<file path="config.mk">
export PLATFORM = ihp-sg13g2
export DESIGN_NAME = uart_rx
export DESIGN_NICKNAME = d
export VERILOG_FILES = /design/src/rtl/uart_pkg.sv /design/src/rtl/uart_sync_2ff.sv /design/src/rtl/uart_rx.sv
export SDC_FILE = /design/constraint.sdc
export NUM_CORES = 1
export LEC_CHECK = 0
export BUFFER_PORTS_ARGS = -buffer_cell sg13g2_buf_2
export CAP_MARGIN = 20
export CORE_MARGIN = 24
export CORE_UTILIZATION = 55
export DETAILED_ROUTE_END_ITERATION = 8
export PLACE_DENSITY = 0.8
export SETUP_SLACK_MARGIN = 0.02
export SLEW_MARGIN = 0
export SYNTH_ARGS = -nofsm -noshare
export SYNTH_HDL_FRONTEND = slang
export SYNTH_SLANG_ARGS = --single-unit
</file>
<file path="constraint.sdc">
create_clock -name clk -period 1.3 [get_ports clk]
set_input_delay 0.065 -clock clk [delete_from_list [all_inputs] [get_ports clk]]
set_output_delay 0.065 -clock clk [all_outputs]
set_load 0.1 [all_outputs]
</file>
<file path="src/rtl/uart_pkg.sv">
// Shared types and constants for the UART receive path.
`timescale 1ns/1ps
package uart_pkg;

  localparam int DEFAULT_CLKS_PER_BIT = 868;

  typedef enum logic [2:0] {
    IDLE      = 3'd0,
    START     = 3'd1,
    DATA      = 3'd2,
    STOP      = 3'd3,
    WAIT_IDLE = 3'd4
  } uart_rx_state_t;

endpackage

</file>
<file path="src/rtl/uart_sync_2ff.sv">
// Two-flop synchronizer for a single asynchronous input; resets to RESET_VAL.
`timescale 1ns/1ps
module uart_sync_2ff #(
  parameter logic RESET_VAL = 1'b1
) (
  input  logic clk,
  input  logic rst_n,
  input  logic d,
  output logic q
);

  (* ASYNC_REG = "TRUE" *) logic meta;
  (* ASYNC_REG = "TRUE" *) logic sync;

  always_ff @(posedge clk or negedge rst_n) begin
    if (!rst_n) begin
      meta <= RESET_VAL;
      sync <= RESET_VAL;
    end else begin
      meta <= d;
      sync <= meta;
    end
  end

  assign q = sync;

endmodule

</file>
<file path="src/rtl/uart_rx.sv">
// 8N1 UART receiver with mid-bit sampling and a one-entry valid/ready output.
// Handshake: a byte transfers on any rising edge where rx_valid && rx_ready;
// rx_data is held stable while rx_valid is high and not yet accepted.
`timescale 1ns/1ps
module uart_rx
  import uart_pkg::*;
#(
  parameter int CLKS_PER_BIT = DEFAULT_CLKS_PER_BIT
) (
  input  logic       clk,
  input  logic       rst_n,
  input  logic       rx,
  output logic [7:0] rx_data,
  output logic       rx_valid,
  input  logic       rx_ready,
  output logic       frame_err,
  output logic       overrun,
  output logic       busy
);

  localparam int CW = $clog2(CLKS_PER_BIT);
  localparam logic [CW-1:0] LAST = CW'(CLKS_PER_BIT - 1);
  localparam logic [CW-1:0] MID  = CW'(CLKS_PER_BIT / 2 - 1);

  uart_rx_state_t  state;
  logic [CW-1:0]   cnt;
  logic [2:0]      idx;
  logic [7:0]      shreg;
  logic            rx_s;

  uart_sync_2ff #(.RESET_VAL(1'b1)) u_sync (
    .clk   (clk),
    .rst_n (rst_n),
    .d     (rx),
    .q     (rx_s)
  );

  assign busy = (state != IDLE);

  always_ff @(posedge clk or negedge rst_n) begin
    if (!rst_n) begin
      state     <= IDLE;
      cnt       <= '0;
      idx       <= '0;
      shreg     <= '0;
      rx_data   <= 8'h00;
      rx_valid  <= 1'b0;
      frame_err <= 1'b0;
      overrun   <= 1'b0;
    end else begin
      frame_err <= 1'b0;
      overrun   <= 1'b0;
      if (rx_valid && rx_ready) rx_valid <= 1'b0;

      case (state)
        IDLE: begin
          if (!rx_s) begin
            state <= START;
            cnt   <= '0;
          end
        end
        START: begin
          // A start bit that is high again at its midpoint was a glitch.
          if (cnt == MID) begin
            cnt   <= '0;
            idx   <= '0;
            state <= rx_s ? IDLE : DATA;
          end else begin
            cnt <= cnt + 1'b1;
          end
        end
        DATA: begin
          if (cnt == LAST) begin
            cnt        <= '0;
            shreg[idx] <= rx_s;
            idx        <= idx + 1'b1;
            if (idx == 3'd7) state <= STOP;
          end else begin
            cnt <= cnt + 1'b1;
          end
        end
        STOP: begin
          if (cnt == LAST) begin
            cnt <= '0;
            if (rx_s) begin
              state <= IDLE;
              // A same-cycle handshake frees the slot, so the new byte can load.
              if (!rx_valid || rx_ready) begin
                rx_data  <= shreg;
                rx_valid <= 1'b1;
              end else begin
                overrun <= 1'b1;
              end
            end else begin
              frame_err <= 1'b1;
              state     <= WAIT_IDLE;
            end
          end else begin
            cnt <= cnt + 1'b1;
          end
        end
        WAIT_IDLE: begin
          if (rx_s) state <= IDLE;
        end
        default: state <= IDLE;
      endcase
    end
  end

endmodule

</file>
==> results.md, run 1 <==
- Final setup violation count: 0
- Seq/Total Area, Yosys: 56.7%
- CTS root buffer: buf_4
- CP required: 1.41 ns
- Clk_skew: 0.00649 ns
- GRT Overall Usage: 4.94%
- Final Worst Setup Slack: 0.0863 ns
- Worst vdd ir: 6.98 mV
- Chip Height: 124 um
- Peak Freq: 824 MHz
- Max-fanout violation count: 0
- Critical Path Sink Type: flip-flop
- P_leak: 0.131 uW
- Final period util: 93.4%
- Boundary pin count: 16
- Final hold violations: 0
- Final #Nets: 221
- Compound-gate portion of the synthesized area: 3.12%
- DR WL/cell: 25.1 um
- TritonCTS clock tree: done
- Min-delay worst type: in2async
- # diodes: 0
- Post-DP HPWL: 3.96 mm
- Post-synthesis instance area: 3200 um2
- Area growth syn-to-layout: 14.7%
- FILL cells: 254
- #FFs+latches synth: 37
- CTS Buf Count: 9
- Most common cell in the netlist: dfrbpq_1
- Die footprint: 15,400 um2
- Worst-skew pair later-pin latency: 0.22 ns
- Mapped Cells: 170
- CORE AREA: 5450 um2
- Yosys warns: 1
- Post-synth top area share: 56.7%
- Synthesized area per cell: 18.8 um2
- Initial antenna violation count: 0
- XOR/XNOR share of the synthesized area: 4.08%
- WS Path Type: reg2reg
- Rel. slew slack: 90.0%
- Drc violations: 0
- Die W: 124 um
- Most used flip-flop cell after synthesis: dfrbpq_1
- Antenna Violating Nets Remaining: 0
- Final Core Density: 67.4%
- Fin. max-slew vios: 0
- Drt pass-1 iters: 4
- H-tree Lvls: 3
- Simple logic cell fraction of the synthesized area: 25.0%
- Ratio of cells with drive above 1 in the final layout: 17.4%
- GPL Wtd Cong: 0.500
- PwrDens: 681 nW/um2
- Vias in the first global route: 1,367
- GR Overflow Total: 0
- WHS: 0.0845 ns
- Arr. time, crit path: 1.32 ns
- CTS max path bufs: 2
- Status: finished clean
- Largest net degree at the start of global routing: 9
- Wirelength, routed: 5.48 mm
- Top post-synthesis cells by area: dfrbpq_1, mux2_1, nand3_1
- Yosys cell types: 28
- Multiplexer share of the synthesized area: 7.94%
- Commonest cells in the synthesized netlist: dfrbpq_1, nor2_1, mux2_1, nand3_1, nand2_1
- Minimum clock period: 1.21 ns
- First-pass GRT wire length: 8.45 mm
- Via-to-Cell Ratio: 6.61
- CTS clk-pin slew, worst paths: 0.04 ns
- Max_cap viols: 0
- Tap Count: 0
- Worst slew pin tran: 0.251 ns
- RSZ-0062 raised after global routing: yes
- DRT iter0 DRCs: 91
- Core Rows: 19
- Yosys top cell by area: dfrbpq_1
- Setup crit start kind: flip-flop
- Initial Util: 58.7%
- CP Max Fanout: 4
- Via count: 1,441
- Main combinational cell family by area after synthesis: simple AND/OR/NAND/NOR gates
- Place WS: 0.0197 ns
- Buffers on Ports: 15
- Syn_nets: 174
- Clk sinks: 37
[per-layer routing]
metal,wire length (um),GRT usage (%),vias to the layer above
Metal1,-,-,722
Metal2,2790,12.2,670
Metal5,0,0,-
Metal4,267,0.0894,0
Metal3,2420,7.98,49
[cell type report]
| type | instances | area [um2] | share of cell area [%] |
|---|---|---|---|
| inverters | 8 | 43.5 | 1.19 |
| repair buffers | 42 | 348 | 9.50 |
| clock buffers | 9 | 131 | 3.56 |
| flip-flops and latches | 37 | 1810 | 49.4 |
| multi-input cells | 119 | 1320 | 35.9 |
| clock inverters | 3 | 16.3 | 0.445 |
[worst paths after layout]
check	depth (start not counted)	from	slack, ns	endpoint
max	6	cnt[7]$_DFFE_PN0P_	0.09	shreg[4]$_DFFE_PN0P_
max reg2reg	6	cnt[7]$_DFFE_PN0P_	0.09	shreg[4]$_DFFE_PN0P_
min reg2reg	0	u_sync.meta$_DFF_PN1_	0.20	u_sync.q$_DFF_PN1_
max in group asynchronous	3	rst_n	0.82	rx_data[1]$_DFFE_PN0P_
min in group clk	3	rx_ready	0.10	rx_valid$_DFF_PN0_
min	1	rst_n	0.08	cnt[3]$_DFFE_PN0P_
[flip-flops by register name (all words and copies together), names as in the netlist]
name         count
cnt             10
frame_err        1
idx              3
overrun          1
rx_data          8
rx_valid         1
shreg            8
state            3
u_sync.meta      1
u_sync.q         1
[per-stage QoR]
| step | area [um2] | TNS (ns) | cells | power (uW) |
|---|---|---|---|---|
| after floorplan | 3200 | 0 | 170 | 1920 |
| after global placement | 3410 | 0 | 197 | 1970 |
| after CTS | 3580 | 0 | 211 | 2500 |
| after detailed placement | 3410 | 0 | 197 | 1990 |
| after global routing | 3670 | -0.155 | 218 | 2580 |
| final | 3670 | 0 | 218 | 2500 |
[worst max-delay path, stage by stage, from the launching register on]
cell	delay (ns)
dfrbpq_1	0.21
nand3b_1	0.17
nor4_2	0.22
buf_2	0.14
nand2_2	0.07
nor4_2	0.11
mux2_1	0.19
[power breakdown]
| part | internal [uW] | switching [uW] | total (uW) |
|---|---|---|---|
| Clock | 260 | 250 | 511 |
| Combinational | 115 | 126 | 241 |
| Sequential | 1670 | 72.7 | 1750 |
[placed cells by master (no fill, tap or decap), types with 2 or more instances in the layout]
cell type	count
xor2_1	8
nand4_1	8
or2_1	2
nand2b_1	6
buf_1	22
inv_1	11
nor3_1	9
nand2_2	2
o21ai_1	6
mux2_1	14
nand3_1	14
nor2_1	16
buf_2	19
nand2_1	11
nor2b_1	2
nor4_2	5
dfrbpq_1	37
a22oi_1	2
buf_4	9
and2_1	6
[timing repair]
| action | CTS | global route |
|---|---|---|
| gates resized for setup | 0 | 3 |
| setup endpoints to repair | 5 | 28 |
| cloned | 0 | 0 |
| setup buffers | 1 | 7 |
| hold endpoints to repair | 1 | 0 |
| hold buffers | 1 | 0 |
| pin swaps | 1 | 4 |
[cell families after synthesis]
logic type,after synthesis
DFF,37
xor gates and xnor gates,9
and+or+nand+nor,86
muxes,14
AOI/OAI and AO/OA,10
buffers and inverters,14
Note: power is estimated with default switching activity, not from simulation.
==> inputs of run 2 (changes only) <==
--- a/config.mk
+++ b/config.mk
@@ -8,9 +8,9 @@
 export BUFFER_PORTS_ARGS = -buffer_cell sg13g2_buf_2
 export CAP_MARGIN = 20
 export CORE_MARGIN = 24
-export CORE_UTILIZATION = 55
+export CORE_UTILIZATION = 58
 export DETAILED_ROUTE_END_ITERATION = 8
-export PLACE_DENSITY = 0.8
+export PLACE_DENSITY = 0.84
 export SETUP_SLACK_MARGIN = 0.02
 export SLEW_MARGIN = 0
 export SYNTH_ARGS = -nofsm -noshare
==> run 2 against run 1 <==
Net effect: register-to-register slack is essentially flat; first-iteration DRC count rose by 85%; count of clock-buffer cells in the layout did not move; final cell count fell by 0.92%; wire length decreased by 4.1%; largest power group unchanged; highest routed layer unchanged.
==> results.md, run 2 (synthesized netlist as in run 1, its figures left out) <==
- Status: finished clean
- CORE AREA: 5030 um2 (-7.7%)
- Minimum clock period: 1.21 ns (-0.00108 ns)
- Final period util: 93.3% (about the same)
- Worst-skew pair later-pin latency: 0.22 ns (about the same)
- R2R depth: 5 (-1)
- Die W: 122 um (-1.6%)
- RSZ-0062 raised after global routing: no
- Setup_tns: 0 ns (unchanged)
- Max_cap viols: 0 (unchanged)
- Largest register FFs: 10 (unchanged)
- # diodes: 0 (unchanged)
- Most frequent cells in the layout: dfrbpq_1, buf_1, buf_2
- Hold Path Depth: 3
- Core Rows: 18 (-1)
- PwrDens: 686 nW/um2 (+0.77%)
- Commonest non-fill, non-tap cell in the layout: dfrbpq_1
- Reg2reg end: shreg[7]$_DFFE_PN0P_
- Arr. time, crit path: 1.32 ns (about the same)
- Clock network power share: 20.5% (about the same)
- Clk sinks: 37 (unchanged)
- Reg2reg setup slack: 0.09 ns (about the same)
- Setup crit start kind: flip-flop
- Boundary pin count: 16 (unchanged)
- Logic gate share of total power: 9.6% (about the same)
- Chip Height: 122 um (-1.6%)
- Initial Util: 63.6% (+4.9 points)
- Worst vdd ir: 7.39 mV (+5.9%)
- Max-fanout violation count: 0 (unchanged)
- CTS max path bufs: 2 (unchanged)
- CTS Buf Count: 9 (unchanged)
- Largest net degree at the start of global routing: 9 (unchanged)
- Most flops, register: cnt
- Internal Dissipation: 2050 uW (+0.18%)
- Metal3 Wirelength: 2.16 mm (-11%)
- DRT iter0 DRCs: 168 (+85%)
- Worst slew pin tran: 0.237 ns (-0.0143 ns)
- Worst r2r src: cnt[6]$_DFFE_PN0P_
- WS Path Type: reg2reg
- CTS clk-pin slew, worst paths: 0.04 ns (about the same)
- First-pass GRT wire length: 8.44 mm (about the same)
- Initial antenna violation count: 0 (unchanged)
- WHS: 0.0685 ns (-0.0160 ns)
- Peak Freq: 825 MHz (about the same)
- CP Max Fanout: 5 (+1)
- Drc violations: 0 (unchanged)
- Min-delay worst type: in2reg
- Via-to-Cell Ratio: 6.57 (-0.61%)
- Rel. slew slack: 90.5% (+0.57 points)
- GRT Overall Usage: 5.21% (+0.27 points)
- CP max stage cell: nor4_2
- Ratio of cells with drive above 1 in the final layout: 17.1% (-0.30 points)
- Final setup violation count: 0 (unchanged)
- Area growth syn-to-layout: 13.8%
- Final hold violations: 0 (unchanged)
- Wirelength, routed: 5.25 mm (-4.1%)
- GR Overflow Total: 0 (unchanged)
- Die footprint: 14,900 um2 (-3.2%)
- Metal2 wire length: 2.85 mm (+2.0%)
- TritonCTS clock tree: done
- Worst Hold Launch: rx_ready
- GPL Wtd Cong: 0.456 (-8.8%)
- Largest registers: cnt: 10 flops, rx_data: 8 flops, shreg: 8 flops
- End of the worst hold path: rx_valid$_DFF_PN0_
- Final Worst Setup Slack: 0.0874 ns (+0.00108 ns)
- Vias in the first global route: 1,413 (+3.4%)
- CP required: 1.41 ns (about the same)
- WL Metal4: 249 um (-6.7%)
- CTS root buffer: buf_4
- DR top layer: Metal4
- P_leak: 0.104 uW (-21%)
- Sw frac: 17.8% (-0.16 points)
- DR WL/cell: 24.3 um (-3.2%)
- Fin. max-slew vios: 0 (unchanged)
- Post-DP HPWL: 3.91 mm (-1.3%)
- Critical Path Sink Type: flip-flop
- Crit-path max cell delay: 0.27 ns (+0.05 ns)
- Final #Nets: 219 (-0.90%)
- Part of the power in registers: 69.9% (about the same)
- Drt pass-1 iters: 4 (unchanged)
- Antenna Violating Nets Remaining: 0 (unchanged)
- Tap Count: 0 (unchanged)
- Place WS: 0.0790 ns (+0.0593 ns)
- Buffers on Ports: 15 (unchanged)
- H-tree Lvls: 3 (unchanged)
- CP cell instances: nand3b_1, nor4_2, and2_2, nand4_1, mux2_1
- Clk_skew: 0.00462 ns (-0.00186 ns)
- P_sw: 445 uW (-0.94%)
- Via count: 1,419 (-1.5%)
-- run 2: cell count changes in the layout (fill, tap and decap cells not counted), sizes merged --
cell and delta:
buf -2
-- run 2: timing repair --
| action | CTS | global route |
|---|---|---|
| hold buffers | 1 | 0 |
| setup buffers | 0 | 5 |
| gates resized for setup | 0 | 3 |
| endpoints found under the hold margin | 1 | 0 |
| setup endpoints to repair | 0 | 18 |
-- run 2: how the worst max path moves through the flow --
stage / startpoint / end / cells past startpoint
after global routing: cnt[6]$_DFFE_PN0P_ / shreg[7]$_DFFE_PN0P_ / 5
after CTS: cnt[2]$_DFFE_PN0P_ / cnt[1]$_DFFE_PN0P_ / 5
final: cnt[6]$_DFFE_PN0P_ / shreg[7]$_DFFE_PN0P_ / 5
after floorplan: cnt[2]$_DFFE_PN0P_ / shreg[7]$_DFFE_PN0P_ / 5
after global placement: state[0]$_DFFE_PN0P_ / rx_data[1]$_DFFE_PN0P_ / 5
after detailed placement: cnt[2]$_DFFE_PN0P_ / cnt[1]$_DFFE_PN0P_ / 5
-- run 2: cell type report --
class	count	area (um2)
timing repair buffer	40	337
clock buffer	9	131
clock inverter	3	16.3
multi-input combinational	119	1300
sequential	37	1820
fill	234	1390
inverter	8	43.5
-- run 2: through the flow --
stage,utilization [%],instance area (um2),total power [uW],instances
after floorplan,-,3200,1920,170
final,72.4,3640,2500,216
after global routing,72.4,3640,2590,216
after CTS,71.2,3580,2500,211
after global placement,67.9,3420,1970,198
after detailed placement,67.9,3420,1990,198
-- run 2: power groups by stage --
stage          Clock [uW]  Combinational [uW]  Sequential, uW
2_1_floorplan           0                 185            1740
3_3_place_gp            0                 225            1750
3_5_place_dp            0                 237            1750
4_1_cts               525                 240            1740
5_1_grt               567                 269            1750
6_report              511                 241            1740
-- run 2: layer usage --
| layer | global-route usage [%] | up-vias |
|---|---|---|
| Metal1 | - | 711 |
| Metal2 | 13.8 | 654 |
| Metal3 | 7.61 | 54 |
| Metal4 | 0.161 | 0 |
| Metal5 | 0 | - |
-- run 2: worst max-delay path, delay by kind of cell (launching register included) --
family / cells / cell delay [ns]
DFF: 1 / 0.21
muxes: 1 / 0.16
and+or+nand+nor: 4 / 0.74
==> inputs of run 3 (changes only) <==
--- a/config.mk
+++ b/config.mk
@@ -15,4 +15,5 @@
 export SLEW_MARGIN = 0
 export SYNTH_ARGS = -nofsm -noshare
 export SYNTH_HDL_FRONTEND = slang
+export SYNTH_HIERARCHICAL = 1
 export SYNTH_SLANG_ARGS = --single-unit
==> run 3 against run 2 <==
Net effect: synthesized cell count is 1.2% higher; first-iteration DRC count down 14%; sequential cell count did not move; wire length increased by 9.2%; largest cell class unchanged; non-clock buffer count rose by 6; clock power rose by 0.8%; sequential power barely moved; via count rose by 2.5%.
==> results.md, run 3 <==
- Most flops, register: cnt
- Mapped Cells: 172 (+1.2%)
- Rel. slew slack: 90.8% (+0.23 points)
- Post-DP HPWL: 4.24 mm (+8.5%)
- Top post-synthesis cells by area: dfrbpq_1, mux2_1, nor2_1
- Top Family by Delay on Critical Path: simple AND/OR/NAND/NOR gates
- Seq/Total Area, Yosys: 56.1% (-0.60 points)
- CP max stage cell: dfrbpq_2
- Clk_skew: 0.00844 ns (+0.00381 ns)
- Final #Nets: 225 (+2.7%)
- Worst Hold Launch: rx_ready
- H-tree Lvls: 3 (unchanged)
- Largest registers: cnt: 10 flops, rx_data: 8 flops, shreg: 8 flops
- Most frequent cells in the layout: dfrbpq_1, buf_1, nor2_1
- Buffers on Ports: 15 (unchanged)
- P_leak: 0.121 uW (+17%)
- CTS root buffer: buf_4
- Fin. max-slew vios: 0 (unchanged)
- Reg2reg end: shreg[7]$_DFFE_PN0P_
- DRT iter0 DRCs: 145 (-14%)
- Core Rows: 19 (+1)
- Final period util: 96.5% (+3.2 points)
- Post-synth top area share: 56.1% (-0.60 points)
- Setup_tns: 0 ns (unchanged)
- CP bufs+invs: 2 (+2)
- GRT Overall Usage: 5.28% (+0.071 points)
- GR Overflow Total: 0 (unchanged)
- WS Path Type: reg2reg
- Post-synthesis instance area: 3230 um2 (+1.1%)
- Worst vdd ir: 6.61 mV (-11%)
- CTS Buf Count: 9 (unchanged)
- Commonest cells in the synthesized netlist: dfrbpq_1, nor2_1, nand2_1
- Final Worst Setup Slack: 0.0454 ns (-0.0420 ns)
- Initial antenna violation count: 0 (unchanged)
- #FFs+latches synth: 37 (unchanged)
- CTS max path bufs: 2 (unchanged)
- Final hold violations: 0 (unchanged)
- First-pass GRT wire length: 8.92 mm (+5.7%)
- Hold Path Depth: 3 (unchanged)
- Clk sinks: 37 (unchanged)
- Worst r2r src: cnt[5]$_DFFE_PN0P_
- Crit-path max cell delay: 0.21 ns (-0.06 ns)
- Wirelength, routed: 5.74 mm (+9.2%)
- Commonest non-fill, non-tap cell in the layout: dfrbpq_1
- GPL Wtd Cong: 0.502 (+10%)
- CORE AREA: 5340 um2 (+6.2%)
- Synthesized area per cell: 18.8 um2 (about the same)
- Vias in the first global route: 1,408 (-0.35%)
- Final Core Density: 70.7% (-1.6 points)
- Worst-skew pair later-pin latency: 0.22 ns (about the same)
- Largest register FFs: 10 (unchanged)
- R2R depth: 7 (+2)
- Peak Freq: 797 MHz (-3.4%)
- Largest net degree at the start of global routing: 9 (unchanged)
- WHS: 0.0617 ns (-0.00677 ns)
- Via count: 1,454 (+2.5%)
- Place WS: -0.00527 ns (-0.0842 ns)
- Boundary pin count: 16 (unchanged)
- Drc violations: 0 (unchanged)
- PwrDens: 675 nW/um2 (-1.5%)
- Worst slew pin tran: 0.231 ns (-0.00587 ns)
- Min-delay worst type: in2reg
- CP Max Fanout: 5 (unchanged)
- Critical Path Sink Type: flip-flop
- Arr. time, crit path: 1.36 ns (+0.04 ns)
- Status: finished clean
- Yosys top cell by area: dfrbpq_1
- CP cell instances: nand2b_1, nor4_2, buf_2, nand2_2, buf_2, nor3_1, mux2_1
- # diodes: 0 (unchanged)
- Tap Count: 0 (unchanged)
- Syn_nets: 176 (+1.1%)
- Via-to-Cell Ratio: 6.55 (-0.30%)
- Minimum clock period: 1.25 ns (+0.0420 ns)
- Antenna Violating Nets Remaining: 0 (unchanged)
- Most common cell in the netlist: dfrbpq_1
- Initial Util: 60.5% (-3.1 points)
- CP required: 1.40 ns (about the same)
- Ratio of cells with drive above 1 in the final layout: 22.1% (+4.9 points)
- Reg2reg setup slack: 0.05 ns (-0.04 ns)
- DR WL/cell: 25.8 um (+6.3%)
- Max-fanout violation count: 0 (unchanged)
- Drt pass-1 iters: 4 (unchanged)
- Die W: 123 um (+0.33%)
- Yosys cell types: 31 (+11%)
- Die footprint: 15,000 um2 (+0.66%)
- Yosys warns: 4 (+3)
- Chip Height: 123 um (+0.33%)
- End of the worst hold path: rx_valid$_DFF_PN0_
- Top cell by count, worst path: buf_2
- CTS clk-pin slew, worst paths: 0.05 ns (about the same)
- TritonCTS clock tree: done
- Setup crit start kind: flip-flop
- Final setup violation count: 0 (unchanged)
- Max_cap viols: 0 (unchanged)
- Most used flip-flop cell after synthesis: dfrbpq_1
- Area growth syn-to-layout: 16.9%
## run 3: stage by stage
| stage | std cells | instance area, um2 | total power, uW |
|---|---|---|---|
| 6_report | 222 | 3780 | 2550 |
| 5_1_grt | 222 | 3780 | 2650 |
| 4_1_cts | 220 | 3670 | 2540 |
| 3_5_place_dp | 205 | 3480 | 2030 |
| 3_3_place_gp | 205 | 3480 | 2010 |
| 2_1_floorplan | 172 | 3240 | 1960 |
## run 3: cells by family (layout without fill, tap and decap cells)
group | count (synthesis) | in the layout | synth area share, %
AND/OR/NAND/NOR | 80 | 80 | 22.6
multiplexers | 16 | 16 | 8.98
buffers and inverters | 16 | 66 | 4.04
XOR/XNOR | 9 | 9 | 4.04
flip-flops | 37 | 37 | 56.1
AO/OA/AOI/OAI | 14 | 14 | 4.32
## run 3: how the worst max path moves through the flow
stage / slack (ns) / start / to / cells past startpoint
after floorplan: 0.04 / cnt[2]$_DFFE_PN0P_ / shreg[0]$_DFFE_PN0P_ / 6
after global placement: 0.03 / cnt[9]$_DFFE_PN0P_ / shreg[2]$_DFFE_PN0P_ / 6
after detailed placement: -0.005 / cnt[9]$_DFFE_PN0P_ / shreg[2]$_DFFE_PN0P_ / 6
after CTS: 0.05 / cnt[0]$_DFFE_PN0P_ / cnt[5]$_DFFE_PN0P_ / 6
after global routing: -0.04 / cnt[9]$_DFFE_PN0P_ / shreg[7]$_DFFE_PN0P_ / 6
final: 0.05 / cnt[5]$_DFFE_PN0P_ / shreg[7]$_DFFE_PN0P_ / 7
## run 3: worst register-to-register path: cells and delay by family (launching register included)
family                 cells  stage delay [ns]
buffers and inverters      2             0.26
multiplexers               1             0.19
flip-flops                 1             0.21
AND/OR/NAND/NOR            4             0.48
## run 3: cell type report
class,count,area [um2]
clock buffers,9,131
multi-input cells,119,1380
clock inverters,3,16.3
flip-flops and latches,37,1820
repair buffers,46,385
inverters,8,47.2
fillers,232,1560
## run 3: metal layers
layer / GRT usage, % / wire length [um] / vias to the layer above
Metal5: 0 / 0 / -
Metal2: 13.0 / 2790 / 652
Metal3: 8.63 / 2560 / 75
Metal4: 0 / 394 / 0
Metal1: - / - / 727
## run 3: timing repair
item,CTS,global route
setup buffers,2,2
hold endpoints to repair,1,0
setup endpoints to repair,14,27
pin swaps,1,4
gates resized for setup,1,16
hold buffers,1,0
## run 3: where the power goes
group | switching, uW | total [uW] | internal (uW)
clock | 255 | 515 | 260
combinational | 196 | 327 | 131
sequential | 36.3 | 1710 | 1680
